<file path="src/rtl/mega99_wb_pkg.sv">
// Shared Wishbone widths, idle read value and arbiter state encoding for the mainboard bus.
package mega99_wb_pkg;
    localparam int ADR_W = 24;
    localparam int DAT_W = 8;
    localparam logic [DAT_W-1:0] IDLE_DAT = 8'hFF;

    localparam logic [1:0] ST_IDLE  = 2'd0;
    localparam logic [1:0] ST_G0    = 2'd1;
    localparam logic [1:0] ST_G1    = 2'd2;
    localparam logic [1:0] ST_ABORT = 2'd3;

    typedef enum logic [1:0] {
        IDLE  = ST_IDLE,
        G0    = ST_G0,
        G1    = ST_G1,
        ABORT = ST_ABORT
    } arb_state_e;
endpackage

</file>
<file path="src/rtl/wb_timeout_counter.sv">
// Stall watchdog for a Wishbone strobe: counts unanswered strobe cycles, saturating at the limit.
// limit_hit is registered-count based; a limit of 0 disables it entirely.
module wb_timeout_counter #(
    parameter int unsigned timeout_cycles = 255
) (
    input  logic clk,
    input  logic reset,
    input  logic clear,
    input  logic count_en,
    output logic limit_hit
);
    localparam int CNT_W = (timeout_cycles < 2) ? 1 : $clog2(timeout_cycles + 1);
    localparam logic [CNT_W-1:0] LIMIT = CNT_W'(timeout_cycles);

    logic [CNT_W-1:0] cnt_q, cnt_d;

    always_comb begin
        cnt_d = cnt_q;
        if (clear) begin
            cnt_d = '0;
        end else if (count_en && (cnt_q != LIMIT)) begin
            cnt_d = cnt_q + 1'b1;
        end
    end

    always_ff @(posedge clk) begin
        if (reset) begin
            cnt_q <= '0;
        end else begin
            cnt_q <= cnt_d;
        end
    end

    assign limit_hit = (timeout_cycles != 0) && (cnt_q == LIMIT);
endmodule

</file>
<file path="src/rtl/mainboard_wb_arbiter.sv">
// Two-master round-robin Wishbone arbiter for the mainboard slave port; grant one edge after cyc.
// Slave ack/data pass through combinationally; the bus stays locked for the owner's whole cyc.
module mainboard_wb_arbiter
    import mega99_wb_pkg::*;
#(
    parameter int unsigned timeout_cycles = 255,
    parameter logic        m0_first       = 1'b1
) (
    input  logic             clk,
    input  logic             reset,
    input  logic [0:ADR_W-1] m0_adr_i,
    input  logic [0:DAT_W-1] m0_dat_i,
    output logic [0:DAT_W-1] m0_dat_o,
    input  logic             m0_we_i,
    input  logic [0:0]       m0_sel_i,
    input  logic             m0_stb_i,
    input  logic             m0_cyc_i,
    output logic             m0_ack_o,
    output logic             m0_err_o,
    input  logic [0:ADR_W-1] m1_adr_i,
    input  logic [0:DAT_W-1] m1_dat_i,
    output logic [0:DAT_W-1] m1_dat_o,
    input  logic             m1_we_i,
    input  logic [0:0]       m1_sel_i,
    input  logic             m1_stb_i,
    input  logic             m1_cyc_i,
    output logic             m1_ack_o,
    output logic             m1_err_o,
    output logic [0:ADR_W-1] s_adr_o,
    output logic [0:DAT_W-1] s_dat_o,
    output logic             s_we_o,
    output logic [0:0]       s_sel_o,
    output logic             s_stb_o,
    output logic             s_cyc_o,
    input  logic [0:DAT_W-1] s_dat_i,
    input  logic             s_ack_i,
    output logic [0:1]       grant
);
    arb_state_e state_q, state_d;
    // last_q is written when a grant is made, so outside IDLE it also names the current owner.
    logic last_q, last_d;

    logic             own_cyc, own_stb, own_we;
    logic [0:0]       own_sel;
    logic [0:ADR_W-1] own_adr;
    logic [0:DAT_W-1] own_wdat, own_rdat;
    logic             granted, abort, ack, err, limit_hit;

    assign own_cyc  = last_q ? m1_cyc_i : m0_cyc_i;
    assign own_stb  = last_q ? m1_stb_i : m0_stb_i;
    assign own_we   = last_q ? m1_we_i  : m0_we_i;
    assign own_sel  = last_q ? m1_sel_i : m0_sel_i;
    assign own_adr  = last_q ? m1_adr_i : m0_adr_i;
    assign own_wdat = last_q ? m1_dat_i : m0_dat_i;

    always_comb begin
        state_d = state_q;
        last_d  = last_q;
        granted = 1'b0;
        abort   = 1'b0;
        case (state_q)
            IDLE: begin
                if (m0_cyc_i && m1_cyc_i) begin
                    last_d  = ~last_q;
                    state_d = last_q ? G0 : G1;
                end else if (m0_cyc_i) begin
                    last_d  = 1'b0;
                    state_d = G0;
                end else if (m1_cyc_i) begin
                    last_d  = 1'b1;
                    state_d = G1;
                end
            end
            G0, G1: begin
                granted = 1'b1;
                // A slave ack landing on the limit cycle wins over the timeout.
                abort = limit_hit && !s_ack_i && own_cyc;
                if (!own_cyc) begin
                    state_d = IDLE;
                end else if (abort) begin
                    state_d = ABORT;
                end
            end
            ABORT: begin
                if (!own_cyc) begin
                    state_d = IDLE;
                end
            end
            default: state_d = IDLE;
        endcase
    end

    always_comb begin
        s_adr_o  = '0;
        s_dat_o  = '0;
        s_we_o   = 1'b0;
        s_sel_o  = '0;
        s_stb_o  = 1'b0;
        s_cyc_o  = 1'b0;
        ack      = 1'b0;
        err      = 1'b0;
        own_rdat = IDLE_DAT;
        if (granted) begin
            s_adr_o  = own_adr;
            s_dat_o  = own_wdat;
            s_we_o   = own_we;
            s_sel_o  = own_sel;
            s_stb_o  = own_stb && !abort;
            s_cyc_o  = own_cyc;
            ack      = s_ack_i && !reset;
            err      = abort && !reset;
            own_rdat = abort ? IDLE_DAT : s_dat_i;
        end
    end

    assign m0_ack_o = ack && !last_q;
    assign m1_ack_o = ack && last_q;
    assign m0_err_o = err && !last_q;
    assign m1_err_o = err && last_q;
    assign m0_dat_o = last_q ? IDLE_DAT : own_rdat;
    assign m1_dat_o = last_q ? own_rdat : IDLE_DAT;
    // The aborted master keeps its grant bit until it releases cyc, so the bus still reads as taken.
    assign grant    = {(state_q != IDLE) && !last_q, (state_q != IDLE) && last_q};

    always_ff @(posedge clk) begin
        if (reset) begin
            state_q <= IDLE;
            last_q  <= m0_first;
        end else begin
            state_q <= state_d;
            last_q  <= last_d;
        end
    end

    wb_timeout_counter #(.timeout_cycles(timeout_cycles)) u_timeout (
        .clk      (clk),
        .reset    (reset),
        .clear    (!granted || s_ack_i || !s_stb_o),
        .count_en (s_stb_o && !s_ack_i),
        .limit_hit(limit_hit)
    );
endmodule

</file>
<file path="config.mk">
export PLATFORM = ihp-sg13g2
export DESIGN_NAME = mainboard_wb_arbiter
export DESIGN_NICKNAME = d
export VERILOG_FILES = /design/src/rtl/mega99_wb_pkg.sv /design/src/rtl/wb_timeout_counter.sv /design/src/rtl/mainboard_wb_arbiter.sv
export SDC_FILE = /design/constraint.sdc
export NUM_CORES = 1
export LEC_CHECK = 0
export BUFFER_PORTS_ARGS = -buffer_cell sg13g2_buf_2
export CAP_MARGIN = 20
export CORE_MARGIN = 18
export CORE_UTILIZATION = 38
export DETAILED_ROUTE_END_ITERATION = 6
export PLACE_DENSITY = 0.82
export SLEW_MARGIN = 0
export SYNTH_ARGS = -nofsm -noshare
export SYNTH_HDL_FRONTEND = slang
export SYNTH_HIERARCHICAL = 1
export SYNTH_SLANG_ARGS = --single-unit
</file>
<file path="constraint.sdc">
create_clock -name clk -period 1.5 [get_ports clk]
set_input_delay 0.075 -clock clk [delete_from_list [all_inputs] [get_ports clk]]
set_output_delay 0.075 -clock clk [all_outputs]
set_load 0.02 [all_outputs]
</file>
==> impl_metrics.ini, run 1 <==
[clock_network]
clockBufferDepth = 2
cts_sinks = 11
clock_tree.root_cell = buf_4
clock_latency_ps = 170
cts_htree_levels = 1
cts_tree = built
clkTransAtPathRegs_ps = 40
cts_buffers = 3

[route]
metal2Wirelength_mm = 4.91
dr_total_vias = 2102
post_drt_wl_per_cell_microns = 22.5
drt_first_iter_violations = 78
firstDrtPassIters = 4
metal3WireLength_mm = 3.88
ratio_of_routed_vias_to_standard_cells = 5.22
drtAntennaViolNets = 0
metal4RoutedLength_microns = 266
post-route-drc-count = 0
route.final.wire_length_mm = 9.06

[yosys]
synth-compound-area-share_pct = 21.0
yosysTopAreaCell = dfrbpq_1
synth_comb_area_leader = simple AND/OR/NAND/NOR gates
synth_warn = 4
synth_mux_area_share_pct = 1.45
synth_area_per_cell_sq_um = 11.0
ys_ff_latch = 11
synthTopCellsByArea = dfrbpq_1 (21%), a21oi_1 (16%), nand2b_1 (13%)
synth_cells = 238
synth_cell_types = 29
netlist_area_sq_um = 2620
synthDominantCellAreaShare_pct = 20.5
yosys.area_share.simple_pct = 48.1
yosysSeqAreaShare_pct = 20.5
synthXorXnorAreaFrac_pct = 0.553

[placement]
place.detailed.instances = 400
placed_cell_area_sq_um = 4000
finalWeightedCongestion = 0.584
detailedPlacementHpwl_mm = 7.93
port_buffers = 140

[setup_path]
worstPathMaxFanout = 8
critical_path.cell_chain = mux2_2, a21oi_2, nand3_1, inv_2, and4_2, and4_1, nor3_1
start_kind = flip-flop
cp_slowest_stage_delay_ps = 270
crit_slowest_cell = dfrbpq_1
crit_required_ps = 1550
timing_worst_setup_path_type = flip-flop to flip-flop
worst-r2r-cell-count = 7
cp.arrival_ps = 1460
worst_setup_path_end_kind = flip-flop

[pwr]
ir_drop_mv = 13.7
leakagePower_nw = 177
pwr_density_cell_nw_per_um2 = 623

[cells_and_area]
antenna-diode-count = 0
post-route-cell-area_sq_um = 4060
layout-drive-gt1-share_pct = 39.0
final_cells = 403
fin_nets = 487
layout.core_utilization_pct = 61.9
layout-area-overhead-vs-synth_pct = 54.6

[global_route]
grt_max_degree = 9
grt_pass1_vias = 1996
grt_pass1_wl_mm = 13.3
globalRoute.totalOverflow = 0
antenna_violations_before_repair = 0
grt_util_all_layers_pct = 8.36

[run_status]
run_status = completed

[sta]
setup_viol = 0
timing.fmax_ghz = 0.713
fin_worst_skew_ps = 1.11
drv_fanout = 0
finalHoldViolations = 0
finalCriticalPeriod_ps = 1400
tightest_pin_transition_ps = 178
timing.final.max_slew_violations = 0
post-route-period-util_pct = 93.5
slew_headroom_pct = 92.9

[floorplan]
total_number_of_tap_cells = 0
die_width_microns = 119
design.core.area_sq_um = 6550
floorplan.io_pins = 141
floorplan.die_area_sq_um = 14200
placementRows = 21
initial_utilization_pct = 40.0
die_height_microns = 119

[hold_path]
hold_path_class = input port to flip-flop
whs_path_depth = 3

[job]
max_cap_violations = 0
through the flow:
| step | setup WS (ps) | hold slack, ps | TNS, ps | power [W] |
|---|---|---|---|---|
| after floorplan | 4.58 | 181 | 0 | 0.00166 |
| after global placement | 124 | 313 | 0 | 0.00235 |
| after detailed placement | 95.0 | 318 | 0 | 0.00237 |
| after CTS | 4.93 | 134 | 0 | 0.00252 |
| after global routing | -0.890 | 143 | -1.59 | 0.00273 |
| final | 96.8 | 143 | 0 | 0.00253 |
registers in the layout, summed over array words and instances (netlist names):
signal           flops
u_timeout/cnt_q      8
state_q              2
last_q               1
placed cells by master (no fill, tap or decap):
master    netlist  layout
or2_1          18      18
nand2_2         1       1
dfrbpq_2        0       1
and2_1          5       5
mux2_1          1       1
nand2b_1       37      37
o21ai_1         7       7
a221oi_1        1       1
and3_1          2       2
nor3_1          5       5
nor2_1          9       9
buf_1           7      21
and4_1          7       6
nand2_1        40      40
buf_4           0       3
nand2b_2        1       1
nor4_1          2       2
nand3_1         7       7
a22oi_1         1       1
a21o_1          3       3
a21oi_1        45      45
dfrbpq_1       11      10
inv_2           0       1
nand4_1         4       4
nor2b_1         4       3
a21oi_2         1       1
xnor2_1         1       1
and4_2          0       1
nor2b_2         0       1
inv_1           7       7
mux2_2          1       1
tiehi           2      11
buf_2           5     146
routing by layer:
layer | GRT usage (%) | vias up | part of all wire [%]
Metal5 | 0 | - | 0
Metal4 | 0 | 0 | 2.9
Metal3 | 12.6 | 58 | 43
Metal2 | 22.0 | 918 | 54
Metal1 | - | 1126 | -
worst max-delay path, delay by kind of cell (launching register included):
family	cells	cell delay (ps)
DFF	1	270
muxes	1	250
and+or+nand+nor	4	600
buffers and inverters	1	80
AOI/OAI and AO/OA	1	80
final timing paths:
path	from	slack (ps)	endpoint
worst max-delay path	last_q$_SDFFE_PP1P_	100	u_timeout/cnt_q[4]$_SDFFE_PP0P_
worst min register to register	u_timeout/cnt_q[2]$_SDFFE_PP0P_	350	u_timeout/cnt_q[2]$_SDFFE_PP0P_
worst min-delay path	reset	140	last_q$_SDFFE_PP1P_
worst max register to register	last_q$_SDFFE_PP1P_	100	u_timeout/cnt_q[4]$_SDFFE_PP0P_
cell type report:
cell class	instances	area, sq um
tie	11	79.8
clock buffer	3	43.5
sequential	11	541
fill	394	2500
multi-input combinational	203	1870
timing repair buffer	167	1480
clock inverter	1	5.44
inverter	7	39.9
report_power, final:
group	internal (W)	total (W)	switching [W]
sequential	0.000442	0.000474	0.0000324
combinational	0.000767	0.00192	0.00115
clock	0.0000755	0.000139	0.0000633
total	0.00128	0.00253	0.00124
timing repair:
item                                    4_1_cts  5_1_grt
pin swaps                                     0        1
hold buffers                                  0        0
resized for setup                             1        9
endpoints found under the setup margin        8       40
setup buffers                                 0        0
Yosys cell counts:
| master | n |
|---|---|
| nor4_1 | 2 |
| dfrbpq_1 | 11 |
| buf_2 | 5 |
| a221oi_1 | 1 |
| nand2_1 | 40 |
| mux2_1 | 1 |
| and3_1 | 2 |
| a22oi_1 | 1 |
| and4_1 | 7 |
| nand4_1 | 4 |
| o21ai_1 | 7 |
| nor2b_1 | 4 |
| nand2b_1 | 37 |
| nand2_2 | 1 |
| buf_8 | 3 |
| xnor2_1 | 1 |
| buf_1 | 7 |
| a21oi_1 | 45 |
| inv_1 | 7 |
| and2_1 | 5 |
| mux2_2 | 1 |
| nor3_1 | 5 |
| a21o_1 | 3 |
| nand2b_2 | 1 |
| nand3_1 | 7 |
| nor2_1 | 9 |
| or2_1 | 18 |
| tiehi | 2 |
| a21oi_2 | 1 |
cells by family (layout without fill, tap and decap cells):
family / after synthesis / after routing
and+or+nand+nor: 142 / 142
AOI/OAI and AO/OA: 58 / 58
buffers and inverters: 22 / 178
DFF: 11 / 11
other: 2 / 11
muxes: 2 / 2
xor gates and xnor gates: 1 / 1
No activity file was read; power rests on OpenSTA's default activity.
==> run 2, diff against run 1 <==
REMOVE_ABC_BUFFERS = 1   (was default)
==> run 2 against run 1 <==
Final cell count increased by 0.99%. Die area unchanged. First-iteration DRC count increased by 100%. Wire length increased by 6.5%. Critical path depth increased by 2. Critical path type unchanged. Non-clock buffer count increased by 4. Worst hold slack improved by 18 ps. Global-route usage increased by 0.61 points. Total power increased by 1.3%. Maximum frequency decreased by 1.3%. Design area increased by 0.81%.
==> impl_metrics.ini, run 2 (synthesized netlist as in run 1, its figures left out) <==
[sta]
setup_viol = 0
tightest_pin_transition_ps = 180
finalHoldViolations = 0
drv_fanout = 0
post-route-period-util_pct = 94.8
timing.fmax_ghz = 0.703
fin_setup_tns_ps = 0
timing.final.max_slew_violations = 0
hold_slack_ps = 161
finalCriticalPeriod_ps = 1420
fin_worst_skew_ps = 2.00
slew_headroom_pct = 92.8

[global_route]
antenna_violations_before_repair = 0
grt_util_all_layers_pct = 8.97
globalRoute.totalOverflow = 0
grt_pass1_vias = 2125
grt_pass1_wl_mm = 14.3
grt_max_degree = 9

[pwr]
sequentialPowerShare_pct = 17.6
power.clock.fraction_pct = 5.3
leakagePower_nw = 178
internal-power_w = 0.00128
pwr_density_cell_nw_per_um2 = 626
comb_power_share_pct = 77.1
swShare_pct = 49.8
power.switching_w = 0.00128
ir_drop_mv = 9.79

[cells_and_area]
antenna-diode-count = 0
final_common_cell = buf_2
layout-area-overhead-vs-synth_pct = 55.9
post-route-cell-area_sq_um = 4090
largest_reg_flops = 8
largest-register = u_timeout/cnt_q
layout-drive-gt1-share_pct = 39.1
top_regs = u_timeout/cnt_q x8, state_q x2, last_q x1
fin_nets = 491
layout.cells.most_common_list = buf_2 (147), a21oi_1 (45), nand2_1 (40), nand2b_1 (37), buf_1 (24)

[route]
post_drt_wl_per_cell_microns = 23.7
ratio_of_routed_vias_to_standard_cells = 5.45
drtAntennaViolNets = 0
firstDrtPassIters = 4
drt_first_iter_violations = 158
dr_total_vias = 2218
post-route-drc-count = 0
route.final.wire_length_mm = 9.65

[setup_path]
critical_path.cell_chain = and2_2, and4_1, nor2b_2, a21oi_2, nand3_1, inv_2, and4_2, and4_1, nor3_1
cp_num_buf_inv = 1
cp-startpoint = u_timeout/cnt_q[2]$_SDFFE_PP0P_
worst-r2r-cell-count = 9
path_delay_family = simple AND/OR/NAND/NOR gates
crit_required_ps = 1550
critical_path.most_common_cell = and4_1
reg2reg_slack_ps = 80
start_kind = flip-flop
startpoint_of_the_lowest_slack_register_to_register_path = u_timeout/cnt_q[2]$_SDFFE_PP0P_
r2r-end = u_timeout/cnt_q[6]$_SDFFE_PP0P_
worst_setup_path_end_kind = flip-flop
cp.arrival_ps = 1480
cp_slowest_stage_delay_ps = 220
crit_slowest_cell = and4_2
timing_worst_setup_path_type = flip-flop to flip-flop
worstPathMaxFanout = 7

[hold_path]
whs_path_depth = 3
worst_hold_startpoint = reset
hold_path_end = state_q[0]$_SDFFE_PP0P_
hold_path_class = input port to flip-flop

[floorplan]
total_number_of_tap_cells = 0
die_width_microns = 119
design.core.area_sq_um = 6550
initial_utilization_pct = 40.0
die_height_microns = 119
floorplan.die_area_sq_um = 14200
floorplan.io_pins = 141
placementRows = 21

[clock_network]
cts_sinks = 11
cts_tree = built
clock_latency_ps = 170
clkTransAtPathRegs_ps = 40
cts_buffers = 3
clock_tree.root_cell = buf_4
clockBufferDepth = 2
cts_htree_levels = 1

[placement]
detailedPlacementHpwl_mm = 8.44
port_buffers = 140
placed_cell_area_sq_um = 4000
finalWeightedCongestion = 0.589

[job]
max_cap_violations = 0

[run_status]
run_status = completed
-- run 2: cell types whose count changed in the layout (fill, tap and decap cells not counted), sizes merged --
cell,before,now
buf,170,174
-- run 2: area by class of cell --
class                   count  area, sq um
fillers                   385         2460
multi-input cells         203         1870
clock inverters             1         5.44
inverters                   7         39.9
tie cells                  11         79.8
clock buffers               3         43.5
repair buffers            171         1510
flip-flops and latches     11          541
-- run 2: how the worst max path moves through the flow --
stage | slack, ps | cells past startpoint | endpoint
final | 80 | 9 | u_timeout/cnt_q[6]$_SDFFE_PP0P_
after global routing | -40 | 9 | u_timeout/cnt_q[6]$_SDFFE_PP0P_
after CTS | 0.7 | 9 | u_timeout/cnt_q[4]$_SDFFE_PP0P_
after detailed placement | 10 | 9 | u_timeout/cnt_q[6]$_SDFFE_PP0P_
after global placement | 80 | 9 | u_timeout/cnt_q[6]$_SDFFE_PP0P_
after floorplan | -570 | 7 | u_timeout/cnt_q[6]$_SDFFE_PP0P_
-- run 2: timing repair --
action                                  CTS  global route
hold buffers                              0             0
setup buffers                             0             3
pin swaps                                 0             4
gates resized for setup                   2            10
endpoints found under the setup margin    4            21
-- run 2: power groups by stage --
stage | sequential (W) | clock (W) | combinational (W)
floorplan | 0.000535 | 0 | 0.00107
global placement | 0.000455 | 0 | 0.00190
detailed placement | 0.000456 | 0 | 0.00193
CTS | 0.000451 | 0.000141 | 0.00194
global route | 0.000453 | 0.000153 | 0.00213
finish | 0.000451 | 0.000136 | 0.00197
-- run 2: metrics by stage --
step	std cells	setup WS [ps]	total power, W	util (%)
2_1_floorplan	232	-570	0.00160	-
4_1_cts	404	0.724	0.00253	61.8
5_1_grt	407	-35.1	0.00274	62.4
6_report	407	78.4	0.00256	62.4
3_3_place_gp	400	82.5	0.00235	61.0
3_5_place_dp	400	14.0	0.00239	61.0
-- run 2: worst min-delay path: stages --
cell and delay, ps:
buf_2 100, a21o_1 80, a221oi_1 30
-- run 2: per-layer routing --
layer	GRT usage, %	wire, microns	vias to the layer above
Metal5	0	0	-
Metal4	0.404	485	0
Metal3	12.0	3620	64
Metal2	25.2	5540	1020
Metal1	-	-	1134
==> run 3, diff against run 2 <==
==> constraint.sdc (replaced) <==
create_clock -name clk -period 1.5 [get_ports clk]
set_input_delay 0.225 -clock clk [delete_from_list [all_inputs] [get_ports clk]]
set_output_delay 0.225 -clock clk [all_outputs]
set_load 0.02 [all_outputs]
==> run 3 against run 2 <==
Sequential power is 0.9% higher. Highest routed layer unchanged. Largest cell class unchanged. Via count is 0.45% higher. Largest power group unchanged. Worst hold slack better by 150 ps. Final cell count is 0.25% higher. Critical endpoint is now m0_err_o. Wire length is 2.7% higher.
==> impl_metrics.ini, run 3 (synthesized netlist as in run 1, its figures left out) <==
[job]
max_cap_violations = 0

[route]
ratio_of_routed_vias_to_standard_cells = 5.46
metal2Wirelength_mm = 6.01
firstDrtPassIters = 4
route.final.wire_length_mm = 9.91
metal4RoutedLength_microns = 240
drtAntennaViolNets = 0
drt_first_iter_violations = 142
metal3WireLength_mm = 3.66
dr_total_vias = 2228
top_layer = Metal4
post_drt_wl_per_cell_microns = 24.3
post-route-drc-count = 0

[clock_network]
cts_buffers = 3
clock_latency_ps = 170
clkTransAtPathRegs_ps = 40
cts_sinks = 11
cts_htree_levels = 1
clock_tree.root_cell = buf_4
cts_hold_buf = 0
clockBufferDepth = 2
cts_tree = built

[setup_path]
start_kind = flip-flop
worstPathMaxFanout = 3
timing_worst_setup_path_type = flip-flop to primary output
crit_required_ps = 1270
cp.arrival_ps = 1240
worst_setup_path_end_kind = primary output

[cells_and_area]
largest-register = u_timeout/cnt_q
layout-area-overhead-vs-synth_pct = 58.4
area.sequential_sq_um = 541
antenna-diode-count = 0
largest_reg_flops = 8
layout-drive-gt1-share_pct = 39.7
final_cells = 408
area_of_combinational_cells_with_multiple_inputs_sq_um = 1880
final_common_cell = buf_2
post-route-cell-area_sq_um = 4150
layout.cells.most_common_list = buf_2 (147), a21oi_1 (45), nand2_1 (40), nand2b_1 (37), buf_1 (22)
number_of_inserted_filler_cells_in_the_final_layout = 373
fin_nets = 492
top_regs = u_timeout/cnt_q x8, state_q x2, last_q x1

[floorplan]
design.core.area_sq_um = 6550
initial_utilization_pct = 40.0
floorplan.die_area_sq_um = 14200
die_width_microns = 119
floorplan.io_pins = 141
placementRows = 21
die_height_microns = 119
total_number_of_tap_cells = 0

[sta]
timing.fmax_ghz = 0.685
layout_setup_ws_ps = 39.4
grt_setup_unrepaired = true
tightest_pin_transition_ps = 164
finalHoldViolations = 0
finalCriticalPeriod_ps = 1460
post-route-period-util_pct = 97.4
fin_worst_skew_ps = 1.21
drv_fanout = 0
setup_viol = 0
slew_headroom_pct = 93.5
timing.final.max_slew_violations = 0

[pwr]
leakagePower_nw = 176
pwr_density_cell_nw_per_um2 = 626
ir_drop_mv = 7.61

[global_route]
globalRoute.totalOverflow = 0
antenna_violations_before_repair = 0
grt_max_degree = 9
grt_pass1_vias = 2056
grt_pass1_wl_mm = 14.5
grt_util_all_layers_pct = 9.17

[placement]
placed_cell_area_sq_um = 4010
finalWeightedCongestion = 0.562
place.detailed.instances = 402
port_buffers = 140
detailedPlace.worstSlack_ps = 65.5
detailedPlacementHpwl_mm = 8.75

[hold_path]
hold_path_class = input port to flip-flop

[run_status]
run_status = completed
## run 3: path summary, 6_finish.rpt
kind	to	slack [ps]	depth (start not counted)	from
worst min-delay path	state_q[0]$_SDFFE_PP0P_	310	3	reset
worst max-delay path	m0_err_o	40	7	u_timeout/cnt_q[4]$_SDFFE_PP0P_
worst min register to register	u_timeout/cnt_q[2]$_SDFFE_PP0P_	330	2	u_timeout/cnt_q[2]$_SDFFE_PP0P_
worst max register to register	u_timeout/cnt_q[5]$_SDFFE_PP0P_	100	9	u_timeout/cnt_q[2]$_SDFFE_PP0P_
## run 3: worst max-delay path, cell delays in order (launching register included)
cell and delay, ps:
dfrbpq_1 190, and4_1 170, and4_1 180, nor2b_2 130, buf_2 90, nand2_1 70
nor4_2 100, buf_2 140
## run 3: cell type report
cell class / count / share of cell area [%]
Clock buffer: 3 / 1.05
Clock inverter: 1 / 0.131
Inverter: 7 / 0.961
Multi-Input combinational cell: 203 / 45.3
Sequential cell: 11 / 13.0
Tie cell: 11 / 1.92
Timing Repair Buffer: 172 / 37.6
## run 3: timing repair
item / 4_1_cts / 5_1_grt
resized for setup: 4 / 14
pin swaps: 0 / 5
setup buffers: 0 / 3
setup endpoints to repair: 24 / 42
## run 3: through the flow
stage / setup TNS, ps / hold slack [ps] / total power (W) / utilization, %
after floorplan: -10090 / 294 / 0.00160 / -
after global placement: 0 / 313 / 0.00237 / 61.2
after detailed placement: 0 / 316 / 0.00240 / 61.2
after CTS: 0 / 295 / 0.00254 / 62.0
after global routing: -730 / 315 / 0.00277 / 63.4
final: 0 / 308 / 0.00260 / 63.4
## run 3: layer usage
metal | vias up | track usage [%]
Metal2 | 1028 | 26.4
Metal3 | 62 | 12.1
Metal5 | - | 0
Metal1 | 1138 | -
Metal4 | 0 | 0
## run 3: power by group
part	switching, W	total (W)	internal [W]
Sequential	0.0000157	0.000455	0.000439
Combinational	0.00121	0.00201	0.000799
Clock	0.0000637	0.000139	0.0000755
